`src/rtl/rr_arbiter_pkg.sv`:
```
// Shared definitions for the round-robin arbiter: FSM state encoding and default sizing.
package rr_arbiter_pkg;

    typedef enum logic {
        IDLE = 1'b0,
        BUSY = 1'b1
    } state_t;

    localparam int DEF_N        = 8;
    localparam int DEF_W        = 3;
    localparam int DEF_MAX_HOLD = 15;
    localparam int DEF_HW       = 8;

endpackage

```
`src/rtl/rr_arbiter_if.sv`:
```
// Requester-side bundle of the round-robin arbiter: request/release in, grant out.
interface rr_arbiter_if
    import rr_arbiter_pkg::*;
#(
    parameter int N = DEF_N,
    parameter int W = DEF_W
);
    logic [N-1:0] req;
    logic         done;
    logic [N-1:0] grant;
    logic [W-1:0] grantId;
    logic         grantValid;
    logic         timeout;

    modport master (
        output req, done,
        input  grant, grantId, grantValid, timeout
    );

    modport slave (
        input  req, done,
        output grant, grantId, grantValid, timeout
    );
endinterface

```
`src/rtl/rr_arbiter_pick.sv`:
```
// Combinational rotated priority encoder: first set request at or after ptr, wrapping mod N.
module rr_pick
    import rr_arbiter_pkg::*;
#(
    parameter int N = DEF_N,
    parameter int W = DEF_W
) (
    input  logic [N-1:0] req,
    input  logic [W-1:0] ptr,
    output logic [W-1:0] pick,
    output logic         any
);
    logic [N-1:0] rot;
    logic [W-1:0] idx;

    // Rotate right by ptr; W-bit index arithmetic wraps because N is a power of two.
    always_comb begin
        rot = '0;
        for (int i = 0; i < N; i++) begin
            rot[i] = req[W'(i) + ptr];
        end
    end

    // Scanning downwards lets the lowest set index win.
    always_comb begin
        idx = '0;
        any = 1'b0;
        for (int i = N - 1; i >= 0; i--) begin
            if (rot[i]) begin
                idx = W'(i);
                any = 1'b1;
            end
        end
    end

    assign pick = idx + ptr;

endmodule

```
`src/rtl/rr_arbiter.sv`:
```
// Round-robin arbiter: registered one-hot grant held until done, owner drop, or hold timeout.
module rr_arbiter
    import rr_arbiter_pkg::*;
#(
    parameter int N        = DEF_N,
    parameter int W        = DEF_W,
    parameter int MAX_HOLD = DEF_MAX_HOLD,
    parameter int HW       = DEF_HW
) (
    input logic       clk,
    input logic       rst_n,
    rr_arbiter_if.slave bus
);
    state_t        state_q, state_d;
    logic [W-1:0]  ptr_q, ptr_d;
    logic [HW-1:0] hold_q, hold_d;
    logic [N-1:0]  grant_q, grant_d;
    logic [W-1:0]  id_q, id_d;
    logic          valid_q, valid_d;
    logic          timeout_q, timeout_d;

    logic [W-1:0]  pick;
    logic          any;
    logic          owner_req;
    logic          hold_hit;

    rr_pick #(.N(N), .W(W)) u_pick (
        .req  (bus.req),
        .ptr  (ptr_q),
        .pick (pick),
        .any  (any)
    );

    assign owner_req = bus.req[id_q];
    assign hold_hit  = (hold_q == HW'(MAX_HOLD));

    // NOTE: every output of this block gets a default first so no path can infer a latch.
    always_comb begin
        state_d   = state_q;
        ptr_d     = ptr_q;
        hold_d    = hold_q;
        grant_d   = grant_q;
        id_d      = id_q;
        valid_d   = valid_q;
        timeout_d = 1'b0;

        case (state_q)
            IDLE: begin
                if (any) begin
                    grant_d = {{(N-1){1'b0}}, 1'b1} << pick;
                    id_d    = pick;
                    valid_d = 1'b1;
                    hold_d  = '0;
                    state_d = BUSY;
                end
            end
            BUSY: begin
                if (bus.done || !owner_req || hold_hit) begin
                    grant_d   = '0;
                    id_d      = '0;
                    valid_d   = 1'b0;
                    ptr_d     = id_q + W'(1);
                    state_d   = IDLE;
                    // A release that coincides with done or owner drop is a normal release.
                    timeout_d = hold_hit && !bus.done && owner_req;
                end else begin
                    hold_d = hold_q + HW'(1);
                end
            end
            default: state_d = IDLE;
        endcase
    end

    // NOTE: sequential state uses non-blocking assignments so all registers update together.
    always_ff @(posedge clk or negedge rst_n) begin
        if (!rst_n) begin
            state_q   <= IDLE;
            ptr_q     <= '0;
            hold_q    <= '0;
            grant_q   <= '0;
            id_q      <= '0;
            valid_q   <= 1'b0;
            timeout_q <= 1'b0;
        end else begin
            state_q   <= state_d;
            ptr_q     <= ptr_d;
            hold_q    <= hold_d;
            grant_q   <= grant_d;
            id_q      <= id_d;
            valid_q   <= valid_d;
            timeout_q <= timeout_d;
        end
    end

    assign bus.grant      = grant_q;
    assign bus.grantId    = id_q;
    assign bus.grantValid = valid_q;
    assign bus.timeout    = timeout_q;

endmodule

```
`src/flat_wrapper.sv`:
```
// flat-port wrapper written by rule: the top's interface ports become plain ports
module rr_arbiter_flat import rr_arbiter_pkg::*;
#(
    parameter int N        = DEF_N,
    parameter int W        = DEF_W,
    parameter int MAX_HOLD = DEF_MAX_HOLD,
    parameter int HW       = DEF_HW
)
  (clk, rst_n, bus_req, bus_done, bus_grant, bus_grantId, bus_grantValid, bus_timeout);
  rr_arbiter_if #(.N(N), .W(W)) bus_i ();
  input logic clk;
  input logic rst_n;
  input wire logic [$bits(bus_i.req)-1:0] bus_req;
  input wire logic [$bits(bus_i.done)-1:0] bus_done;
  output wire logic [$bits(bus_i.grant)-1:0] bus_grant;
  output wire logic [$bits(bus_i.grantId)-1:0] bus_grantId;
  output wire logic [$bits(bus_i.grantValid)-1:0] bus_grantValid;
  output wire logic [$bits(bus_i.timeout)-1:0] bus_timeout;
  assign bus_i.req = bus_req;
  assign bus_i.done = bus_done;
  assign bus_grant = bus_i.grant;
  assign bus_grantId = bus_i.grantId;
  assign bus_grantValid = bus_i.grantValid;
  assign bus_timeout = bus_i.timeout;
  rr_arbiter #(.N(N), .W(W), .MAX_HOLD(MAX_HOLD), .HW(HW)) u_core (.clk(clk), .rst_n(rst_n), .bus(bus_i));
endmodule
```
`config.mk`:
```
export PLATFORM = ihp-sg13g2
export DESIGN_NAME = rr_arbiter_flat
export DESIGN_NICKNAME = d
export VERILOG_FILES = /design/src/rtl/rr_arbiter_pkg.sv /design/src/rtl/rr_arbiter_if.sv /design/src/rtl/rr_arbiter_pick.sv /design/src/rtl/rr_arbiter.sv /design/src/flat_wrapper.sv
export SDC_FILE = /design/constraint.sdc
export NUM_CORES = 1
export LEC_CHECK = 0
export CORE_MARGIN = 35
export CORE_UTILIZATION = 45
export CTS_CLUSTER_DIAMETER = 200
export DETAILED_ROUTE_END_ITERATION = 8
export DONT_BUFFER_PORTS = 1
export PLACE_DENSITY_LB_ADDON = 0.12
export SYNTH_ARGS = -nofsm -noshare
export SYNTH_HDL_FRONTEND = slang
export SYNTH_HIERARCHICAL = 1
export SYNTH_SLANG_ARGS = --single-unit
```
`constraint.sdc`:
```
create_clock -name clk -period 4.8 [get_ports clk]
set_clock_uncertainty 0.1 [all_clocks]
set_input_delay 0.96 -clock clk [delete_from_list [all_inputs] [get_ports clk]]
set_output_delay 0.96 -clock clk [all_outputs]
set_load 0.05 [all_outputs]
```
==> results of run 1 <==
[worst min-delay path by stage]
stage / from / end
detailed placement: u_core/hold_q[3] / u_core/hold_q[3]
finish: u_core/hold_q[3] / u_core/hold_q[3]
global placement: u_core/hold_q[3] / u_core/hold_q[3]
global route: u_core/hold_q[3] / u_core/hold_q[3]
floorplan: u_core/hold_q[3] / u_core/hold_q[3]
CTS: u_core/hold_q[3] / u_core/hold_q[3]
[where the power goes]
group | total (µW) | switching (µW) | internal [µW]
Clock | 86.7 | 46.0 | 40.4
Sequential | 433 | 74.7 | 358
Combinational | 562 | 305 | 258
Total | 1080 | 426 | 656
[flip-flops by register name (all words and copies together) (netlist names)]
signal / count
u_core/bus.grant: 8
u_core/bus.grantId: 3
u_core/bus.grantValid: 1
u_core/bus.timeout: 1
u_core/hold_q: 8
u_core/ptr_q: 3
u_core/state_q: 1
[per-stage QoR]
stage          setup WS [ns]  cell area, µm²  util, %  hold WS [ns]
2_1_floorplan           2.36            3490        -         0.169
3_3_place_gp            2.15            3390     46.5         0.182
3_5_place_dp            2.09            3390     46.5         0.197
4_1_cts                 2.29            3480     47.7         0.210
5_1_grt                 2.14            3480     47.7         0.229
6_report                2.30            3480     47.7         0.207
[cell usage in the layout, fill, tap and decap left out]
| cell | instances |
|---|---|
| a22oi_1 | 6 |
| nand2b_1 | 6 |
| or4_1 | 2 |
| buf_4 | 5 |
| and4_1 | 3 |
| mux4_1 | 8 |
| nor2b_1 | 2 |
| or2_1 | 1 |
| xnor2_1 | 6 |
| and2_1 | 4 |
| nand4_1 | 12 |
| nand3_1 | 11 |
| mux2_1 | 15 |
| nor3_1 | 10 |
| dfrbpq_1 | 25 |
| a21oi_1 | 10 |
| nor4_1 | 3 |
| buf_1 | 14 |
| o21ai_1 | 24 |
| a21o_1 | 3 |
| nor4_2 | 1 |
| nor2_1 | 17 |
| nand3b_1 | 1 |
| nor3_2 | 2 |
| nand2_1 | 20 |
| or3_1 | 1 |
| inv_1 | 16 |
| xor2_1 | 2 |
[critical path, cell delays in order]
cell and delay (ns):
mux2_1 0.15, mux4_1 0.24, a21oi_1 0.11, nor3_1 0.06, o21ai_1 0.15, nor2_1 0.07, o21ai_1 0.11, xnor2_1 0.19
nand2_1 0.14, nor3_1 0.13, a21oi_1 0.06, o21ai_1 0.09
[layout make-up]
cell class	instances	area (µm²)	area share (%)
Clock buffer	5	72.6	2.08
Clock inverter	3	16.3	0.469
Inverter	13	70.8	2.03
Multi-Input combinational cell	170	2000	57.3
Sequential cell	25	1220	35.2
Timing Repair Buffer	14	102	2.92
[cell families after synthesis]
family | count (synthesis)
AO/OA/AOI/OAI | 43
XOR/XNOR | 8
buffers and inverters | 25
flip-flops | 25
multiplexers | 23
AND/OR/NAND/NOR | 96
[per-layer routing]
metal	vias to the layer above	GRT usage, %
Metal1	848	-
Metal2	760	8.08
Metal3	48	6.19
Metal4	2	0
Metal5	-	0
==> key figures, run 1 <==
Synth
  • Yosys top cell by area: dfrbpq_1
  • Synth warn: 5
  • Top-count cell post-synth: dfrbpq_1
  • Most instantiated cells after synthesis: dfrbpq_1 (25), o21ai_1 (24), nand2_1 (20), nor2_1 (17), mux2_1 (15)
  • Most area-consuming cells after synthesis: dfrbpq_1 (35%), mux4_1 (8.7%), mux2_1 (7.8%)
  • Avg Cell Area, Syn: 15.9 µm²
  • Post-synth top flop: dfrbpq_1
  • Synth Instances: 220
  • Seq/Total Area, Yosys: 35.1%
  • Yosys top cell area share: 35.1%
  • Simple-Gate Fraction of Synth Area: 25.6%
  • Net Count, Synth: 231
  • Distinct cell type count after synthesis: 31
  • Main combinational cell family by area after synthesis: simple AND/OR/NAND/NOR gates
  • Flops & latches, synth: 25
  • Post-synthesis compound-gate area fraction: 11.8%
  • Cell Area, Synth: 3490 µm²
  • Xor and xnor fraction of the mapped netlist area: 3.33%
  • Mux share of post-synthesis cell area: 16.5%

Flow run
  • MaxCap Viol Count: 0

Clock tree
  • Clk Latency, worst-skew pair: 0.20 ns
  • CTS Sinks: 25
  • Clock root buffer master: buf_4
  • Clock Path Buffers: 2
  • CTS tree: built
  • # Post-CTS Setup Buffers: 0
  • # hold bufs at CTS: 0
  • CTS clk-pin slew, worst paths: 0.05 ns
  • CTS H-tree depth: 2
  • CTS Buf Count: 5
  • Post-cts sizing count: 0

Pwr
  • Total power: 1080 µW
  • Pwr/cell area: 311 nW/µm²
  • Leakage power: 0.252 µW
  • VDD IR-drop max: 1740 µV

Floorplan
  • Die ar.: 25000 µm²
  • Core area: 7300 µm²
  • Cell row count: 22
  • Die W: 158 µm
  • Die height: 158 µm
  • Starting density of the core: 47.8%
  • Tap cells: 0
  • I/O Pins: 24

STA
  • Transition time of the tightest slew-check pin: 0.407 ns
  • Final TNS setup: 0 ns
  • Fin. Hold Viols: 0
  • Max-fanout violation count: 0
  • Tmin final: 2.50 ns
  • Final setup vio count: 0
  • RSZ-0062 raised after global routing: no
  • Slew margin rel.: 83.8%
  • Slew Limit Fails: 0
  • Ratio of final minimum period to clock period: 52.0%
  • Peak Freq: 401 MHz

Critical path
  • Crit path DAT: 2.46 ns
  • Reg2Reg Capture Point: u_core/bus.grant[6]
  • Worst EP required: 4.76 ns
  • CP Capture Type: register
  • Worst flop-to-flop path startpoint: u_core/ptr_q[0]
  • Reg2Reg Depth: 13
  • Crit start category: input port
  • Crit Path Class: input port to register
  • Worst-path maximum fanout: 5
  • R2R Setup Slk: 2.41 ns
  • Critical Path End: u_core/bus.grant[6]
  • Worst Setup SP: bus_req[7]

Place
  • HPWL after detailed placement: 5210 µm
  • Inst Count DP: 222
  • Gpl congestion: 0.496
  • I/O Buffers: 0

Layout
  • Antenna Cells: 0
  • Fill count: 430
  • Fraction of layout cells with a size suffix above 1: 3.48%
  • Final Non-Filler Cells: 230
  • Area growth syn-to-layout: -0.208%
  • Nets: 240

Drt
  • First DRT Iteration DRCs: 131
  • Average wire per standard cell: 28.5 µm
  • Max layer used: Metal5
  • WL Metal3: 3010 µm
  • Drt drc: 0
  • Routed Antenna Nets: 0
  • WL Metal4: 225 µm
  • Total length of routed wires: 6550 µm
  • Via density: 7.21
  • First-pass iteration count of the detailed router: 4
  • Vias: 1658
  • WL Metal2: 3290 µm

Global routing
  • Overflow after GRT: 0
  • Largest net degree at the start of global routing: 26
  • First-pass GRT wire length: 10200 µm
  • Initial antenna violation count: 0
  • Number of global-route vias before repair: 1636
  • Total GRT Usage: 3.52%

Worst hold path
  • Worst hold path class: register to register
  • Hold path depth: 2

Status
  • Status: finished, final reports clean
No activity file was read; power rests on OpenSTA's default activity.
==> inputs of run 2 (changes only) <==
==> constraint.sdc (replaced) <==
create_clock -name clk -period 2.2 [get_ports clk]
set_clock_uncertainty 0.1 [all_clocks]
set_input_delay 0.44 -clock clk [delete_from_list [all_inputs] [get_ports clk]]
set_output_delay 0.44 -clock clk [all_outputs]
set_load 0.05 [all_outputs]
==> run 2 against run 1 <==
Final area increased by 2.8%. Register-to-register slack worse by 2.2 ns. Cell count increased by 3.5%. Die area did not move. Via count up 3.6%. Wire length up 2.9%. First-iteration DRC count decreased by 6.1%. Critical path depth unchanged. Utilization grew 1.3 points. Hold slack better by 0.00059 ns. Combinational power grew 140%. Total power up 130%. Largest cell class unchanged. Largest power group unchanged. Highest routed layer is now Metal4.
==> key figures, run 2 (synthesized netlist as in run 1, its figures left out) <==
Status
  • Status: finished, final reports clean (unchanged)

Place
  • Gpl congestion: 0.500 (was 0.496)
  • HPWL after detailed placement: 5330 µm (was 5210 µm)
  • I/O Buffers: 0 (unchanged)

Clock tree
  • CTS Sinks: 25 (unchanged)
  • CTS Buf Count: 5 (unchanged)
  • CTS H-tree depth: 2 (unchanged)
  • CTS tree: built (unchanged)
  • Clk Latency, worst-skew pair: 0.20 ns (about the same)
  • Clock Path Buffers: 2 (unchanged)
  • CTS clk-pin slew, worst paths: 0.05 ns (about the same)
  • Clock root buffer master: buf_4 (unchanged)

Critical path
  • Worst-path maximum fanout: 8 (was 5)
  • Max stage delay on crit path: 0.23 ns (was 0.24 ns)
  • CP Capture Type: register (unchanged)
  • Critical path's most frequent cell: xnor2_1 (was o21ai_1)
  • Crit Path Class: register to register (was input port to register)
  • Slowest CP cell: mux4_1 (unchanged)
  • Worst EP required: 2.17 ns (was 4.76 ns)
  • Crit path DAT: 1.99 ns (was 2.46 ns)
  • Reg2Reg Depth: 12 (was 13)
  • Crit start category: register (was input port)
  • CP cell instances: buf_8 -> mux2_1 -> mux4_1 -> or2_1 -> nor3_1 -> nand2b_1 -> xnor2_1 -> xnor2_1 -> buf_1 -> nor2_1 -> a22oi_1 -> o21ai_1 (was mux2_1 -> mux4_1 -> a21oi_1 -> nor3_1 -> o21ai_1 -> nor2_1 -> o21ai_1 -> xnor2_1 -> nand2_1 -> nor3_1 -> a21oi_1 -> o21ai_1)

Layout
  • Commonest non-fill, non-tap cell in the layout: o21ai_1 (was dfrbpq_1)
  • Antenna Cells: 0 (unchanged)
  • Fin util: 49.0% (was 47.7%)
  • Area growth syn-to-layout: 2.60% (was -0.208%)
  • Fill count: 417 (was 430)
  • Fraction of layout cells with a size suffix above 1: 5.46% (was 3.48%)
  • Nets: 248 (was 240)
  • Most frequent cells in the layout: o21ai_1 (24), dfrbpq_1 (23), buf_1 (20), nand2_1 (19), nor2_1 (17) (was dfrbpq_1 (25), o21ai_1 (24), nand2_1 (20), nor2_1 (17), inv_1 (16))

STA
  • Peak Freq: 495 MHz
  • Transition time of the tightest slew-check pin: 0.415 ns (was 0.407 ns)
  • Final setup vio count: 0 (unchanged)
  • Final TNS setup: 0 ns (unchanged)
  • Ratio of final minimum period to clock period: 91.9%
  • Max-fanout violation count: 0 (unchanged)
  • Slew margin rel.: 83.4% (was 83.8%)
  • Fin. Hold Viols: 0 (unchanged)
  • Tmin final: 2.02 ns
  • RSZ-0062 raised after global routing: no (unchanged)
  • Slew Limit Fails: 0 (unchanged)

Global routing
  • Largest net degree at the start of global routing: 26 (unchanged)
  • Overflow after GRT: 0 (unchanged)
  • Number of global-route vias before repair: 1602 (was 1636)
  • First-pass GRT wire length: 10500 µm (was 10200 µm)
  • Total GRT Usage: 3.65% (was 3.52%)
  • Initial antenna violation count: 0 (unchanged)

Pwr
  • Leakage power: 0.250 µW (was 0.252 µW)
  • Pwr/cell area: 689 nW/µm² (was 311 nW/µm²)
  • VDD IR-drop max: 9650 µV (was 1740 µV)

Floorplan
  • Cell row count: 22 (unchanged)
  • I/O Pins: 24 (unchanged)
  • Die W: 158 µm (unchanged)
  • Core area: 7300 µm² (unchanged)
  • Die ar.: 25000 µm² (unchanged)
  • Starting density of the core: 47.8% (unchanged)
  • Tap cells: 0 (unchanged)
  • Die height: 158 µm (unchanged)

Drt
  • Via density: 7.22 (was 7.21)
  • First-pass iteration count of the detailed router: 4 (unchanged)
  • Total length of routed wires: 6740 µm (was 6550 µm)
  • Routed Antenna Nets: 0 (unchanged)
  • WL Metal4: 249 µm (was 225 µm)
  • WL Metal2: 3360 µm (was 3290 µm)
  • First DRT Iteration DRCs: 123 (was 131)
  • Average wire per standard cell: 28.3 µm (was 28.5 µm)
  • Drt drc: 0 (unchanged)
  • WL Metal3: 3120 µm (was 3010 µm)
  • Vias: 1718 (was 1658)

Worst hold path
  • Worst hold path class: register to register (unchanged)
  • Hold path depth: 2 (unchanged)

Flow run
  • MaxCap Viol Count: 0 (unchanged)
[run 2: layout make-up]
| class | count | area, µm² | area share [%] |
|---|---|---|---|
| repair buffers | 22 | 192 | 5.37 |
| multi-input cells | 170 | 2000 | 55.9 |
| clock buffers | 5 | 72.6 | 2.03 |
| flip-flops and latches | 25 | 1230 | 34.3 |
| inverters | 13 | 70.8 | 1.98 |
| clock inverters | 3 | 16.3 | 0.456 |
[run 2: power by group]
part           switching (µW)  internal, µW  total [µW]
combinational             702           636        1340
sequential                151           785         936
clock                     105          88.3         194
[run 2: per-stage QoR]
| stage | hold slack [ns] | power [µW] | area, µm² | std cells | setup WS, ns |
|---|---|---|---|---|---|
| after floorplan | 0.169 | 2030 | 3490 | 220 | 0.275 |
| after global placement | 0.184 | 2190 | 3460 | 226 | 0.139 |
| after detailed placement | 0.201 | 2220 | 3460 | 226 | 0.0947 |
| after CTS | 0.216 | 2410 | 3550 | 234 | 0.0945 |
| after global routing | 0.235 | 2640 | 3580 | 238 | 0.0171 |
| final | 0.207 | 2470 | 3580 | 238 | 0.179 |
[run 2: final timing paths]
check                                  from                   to  slack (ns)
max                         u_core/ptr_q[0]  u_core/bus.grant[0]        0.18
min                        u_core/hold_q[3]     u_core/hold_q[3]        0.21
max reg2reg                 u_core/ptr_q[0]  u_core/bus.grant[0]        0.18
min reg2reg                u_core/hold_q[3]     u_core/hold_q[3]        0.21
max in group asynchronous             rst_n  u_core/bus.grant[2]        1.73
min in group asynchronous             rst_n     u_core/hold_q[6]        0.24
[run 2: repair_timing]
| item | CTS | global route |
|---|---|---|
| gates resized for setup | 0 | 3 |
| hold buffers | 0 | 0 |
| setup endpoints to repair | 0 | 5 |
| setup buffers | 0 | 4 |
[run 2: critical path, delay by kind of cell (launching register included)]
kind / cells / cell delay [ns]
AO/OA/AOI/OAI: 2 / 0.17
flip-flops: 1 / 0.22
AND/OR/NAND/NOR: 4 / 0.46
multiplexers: 2 / 0.42
XOR/XNOR: 2 / 0.30
buffers and inverters: 2 / 0.21
[run 2: per-layer routing]
layer,vias to the layer above,share of wire (%),GRT usage (%)
Metal5,-,0,0
Metal4,0,3.7,0
Metal3,54,46,6.02
Metal2,801,50,8.86
Metal1,863,-,-
==> inputs of run 3 (changes only) <==
--- a/config.mk
+++ b/config.mk
@@ -6,7 +6,7 @@
 export NUM_CORES = 1
 export LEC_CHECK = 0
 export CORE_MARGIN = 35
-export CORE_UTILIZATION = 45
+export CORE_UTILIZATION = 50
 export CTS_CLUSTER_DIAMETER = 200
 export DETAILED_ROUTE_END_ITERATION = 8
 export DONT_BUFFER_PORTS = 1
==> run 3 against run 2 <==
Wire length is 2.1% lower. Total power is 3.1% lower. Global-route usage hardly changed. Die area is 5.6% lower. Clock power hardly changed. Sequential share of layout area is 0.53 points higher. Hold slack worse by 0.0075 ns. Via count is 5.1% lower. Register-to-register slack worse by 0.03 ns. Sequential cell count stayed put. Critical path type unchanged. Highest routed layer unchanged.
==> key figures, run 3 (synthesized netlist as in run 1, its figures left out) <==
Layout
  • Most frequent cells in the layout: o21ai_1 (24), dfrbpq_1 (23), nand2_1 (20), buf_1 (18), nor2_1 (17) (was o21ai_1 (24), dfrbpq_1 (23), buf_1 (20), nand2_1 (19), nor2_1 (17))
  • Antenna Cells: 0 (unchanged)
  • Commonest non-fill, non-tap cell in the layout: o21ai_1 (unchanged)
  • Nets: 245 (was 248)
  • Fraction of layout cells with a size suffix above 1: 5.11% (was 5.46%)
  • Area growth syn-to-layout: 1.04% (was 2.60%)
  • Final Non-Filler Cells: 235 (was 238)

Floorplan
  • Starting density of the core: 53.0% (was 47.8%)
  • Cell row count: 21 (was 22)
  • Tap cells: 0 (unchanged)
  • Die ar.: 23600 µm² (was 25000 µm²)
  • Core area: 6590 µm² (was 7300 µm²)
  • Die height: 154 µm (was 158 µm)
  • Die W: 154 µm (was 158 µm)
  • I/O Pins: 24 (unchanged)

Global routing
  • Overflow after GRT: 0 (unchanged)
  • Total GRT Usage: 3.68% (was 3.65%)
  • Number of global-route vias before repair: 1615 (was 1602)
  • Largest net degree at the start of global routing: 26 (unchanged)
  • First-pass GRT wire length: 10200 µm (was 10500 µm)
  • Initial antenna violation count: 0 (unchanged)

STA
  • RSZ-0062 raised after global routing: no (unchanged)
  • Final TNS setup: 0 ns (unchanged)
  • Slew margin rel.: 84.3% (was 83.4%)
  • Slew Limit Fails: 0 (unchanged)
  • Fin. Hold Viols: 0 (unchanged)
  • Final setup vio count: 0 (unchanged)
  • Ratio of final minimum period to clock period: 93.1% (was 91.9%)
  • Transition time of the tightest slew-check pin: 0.393 ns (was 0.415 ns)
  • Max-fanout violation count: 0 (unchanged)
  • Peak Freq: 488 MHz (was 495 MHz)
  • Tmin final: 2.05 ns (was 2.02 ns)

Critical path
  • R2R Setup Slk: 0.15 ns (was 0.18 ns)
  • Reg2Reg Capture Point: u_core/bus.grant[2] (was u_core/bus.grant[0])
  • Crit start category: register (unchanged)
  • CP cell instances: buf_2 -> or3_1 -> nand2_1 -> mux2_1 -> or2_1 -> o21ai_1 -> xnor2_1 -> xnor2_1 -> inv_1 -> nor4_1 -> a21oi_1 -> o21ai_1 (was buf_8 -> mux2_1 -> mux4_1 -> or2_1 -> nor3_1 -> nand2b_1 -> xnor2_1 -> xnor2_1 -> buf_1 -> nor2_1 -> a22oi_1 -> o21ai_1)
  • Worst flop-to-flop path startpoint: u_core/ptr_q[0] (unchanged)
  • Max stage delay on crit path: 0.24 ns (was 0.23 ns)
  • Reg2Reg Depth: 12 (unchanged)
  • Crit Path Class: register to register (unchanged)
  • Worst-path maximum fanout: 8 (unchanged)
  • Slowest CP cell: dfrbpq_2 (was mux4_1)
  • Crit path DAT: 2.01 ns (was 1.99 ns)
  • CP Capture Type: register (unchanged)
  • Worst EP required: 2.16 ns (was 2.17 ns)

Pwr
  • Pwr/cell area: 678 nW/µm² (was 689 nW/µm²)
  • Total power: 2390 µW (was 2470 µW)
  • VDD IR-drop max: 5550 µV (was 9650 µV)
  • Leakage power: 0.204 µW (was 0.250 µW)

Worst hold path
  • Hold path depth: 2 (unchanged)
  • Hold Path End: u_core/hold_q[3] (unchanged)
  • Worst hold path class: register to register (unchanged)
  • Hold_sp: u_core/hold_q[3] (unchanged)

Place
  • I/O Buffers: 0 (unchanged)
  • Inst Count DP: 226 (unchanged)
  • Gpl congestion: 0.468 (was 0.500)
  • HPWL after detailed placement: 5220 µm (was 5330 µm)

Clock tree
  • CTS clk-pin slew, worst paths: 0.05 ns (about the same)
  • CTS H-tree depth: 2 (unchanged)
  • CTS tree: built (unchanged)
  • Clk Latency, worst-skew pair: 0.20 ns (about the same)
  • Clock root buffer master: buf_4 (unchanged)
  • CTS Buf Count: 5 (unchanged)
  • CTS Sinks: 25 (unchanged)
  • # hold bufs at CTS: 0 (unchanged)
  • Clock Path Buffers: 2 (unchanged)

Drt
  • WL Metal3: 2570 µm (was 3120 µm)
  • Routed Antenna Nets: 0 (unchanged)
  • WL Metal4: 143 µm (was 249 µm)
  • WL Metal2: 3880 µm (was 3360 µm)
  • First-pass iteration count of the detailed router: 5 (was 4)
  • Average wire per standard cell: 28.1 µm (was 28.3 µm)
  • Drt drc: 0 (unchanged)
  • Vias: 1630 (was 1718)
  • Total length of routed wires: 6590 µm (was 6740 µm)
  • First DRT Iteration DRCs: 94 (was 123)
  • Via density: 6.94 (was 7.22)

Status
  • Status: finished, final reports clean (unchanged)

Flow run
  • MaxCap Viol Count: 0 (unchanged)
[run 3: routing by layer]
| layer | up-vias | GRT usage [%] | part of all wire (%) |
|---|---|---|---|
| Metal5 | - | 0 | 0 |
| Metal2 | 753 | 9.74 | 59 |
| Metal1 | 857 | - | - |
| Metal3 | 20 | 5.43 | 39 |
| Metal4 | 0 | 0 | 2.2 |
[run 3: repair_timing]
item | CTS | global route
setup endpoints to repair | 0 | 7
resized for setup | 0 | 4
setup buffers | 0 | 1
[run 3: layout make-up]
type                            count  area [µm²]
Fill cell                         384        3060
Multi-Input combinational cell    170        2000
Sequential cell                    25        1230
Timing Repair Buffer               19         140
Clock buffer                        5        72.6
Inverter                           13        72.6
Clock inverter                      3        16.3
[run 3: where the power goes]
part / total (µW) / switching [µW] / internal, µW
Sequential: 963 / 178 / 785
Clock: 192 / 104 / 88.3
Combinational: 1240 / 659 / 578
[run 3: worst max path at each step]
stage                               start                   to  slack (ns)  depth (start not counted)
after global placement    u_core/ptr_q[1]  u_core/bus.grant[6]        0.11                         13
after CTS                 u_core/ptr_q[1]  u_core/bus.grant[6]        0.02                         13
after global routing      u_core/ptr_q[0]  u_core/bus.grant[6]       0.003                         13
after detailed placement  u_core/ptr_q[1]  u_core/bus.grant[6]        0.03                         13
after floorplan                bus_req[2]  u_core/bus.grant[6]        0.28                         12
final                     u_core/ptr_q[0]  u_core/bus.grant[2]        0.15                         12
[run 3: stage by stage]
stage          utilization [%]  hold slack [ns]  worst slack [ns]  cell area, µm²
3_3_place_gp              51.9            0.183             0.113            3420
4_1_cts                   53.3            0.207            0.0203            3510
2_1_floorplan                -            0.169             0.275            3490
3_5_place_dp              51.9            0.193            0.0328            3420
5_1_grt                   53.5            0.225           0.00319            3530
6_report                  53.5            0.200             0.151            3530
[run 3: worst max-delay path, delay by kind of cell (launching register included)]
kind | cells | cell delay, ns
mux | 1 | 0.17
compound gates | 3 | 0.31
buf+inv | 2 | 0.24
flops | 1 | 0.24
xor+xnor | 2 | 0.33
simple gates | 4 | 0.52
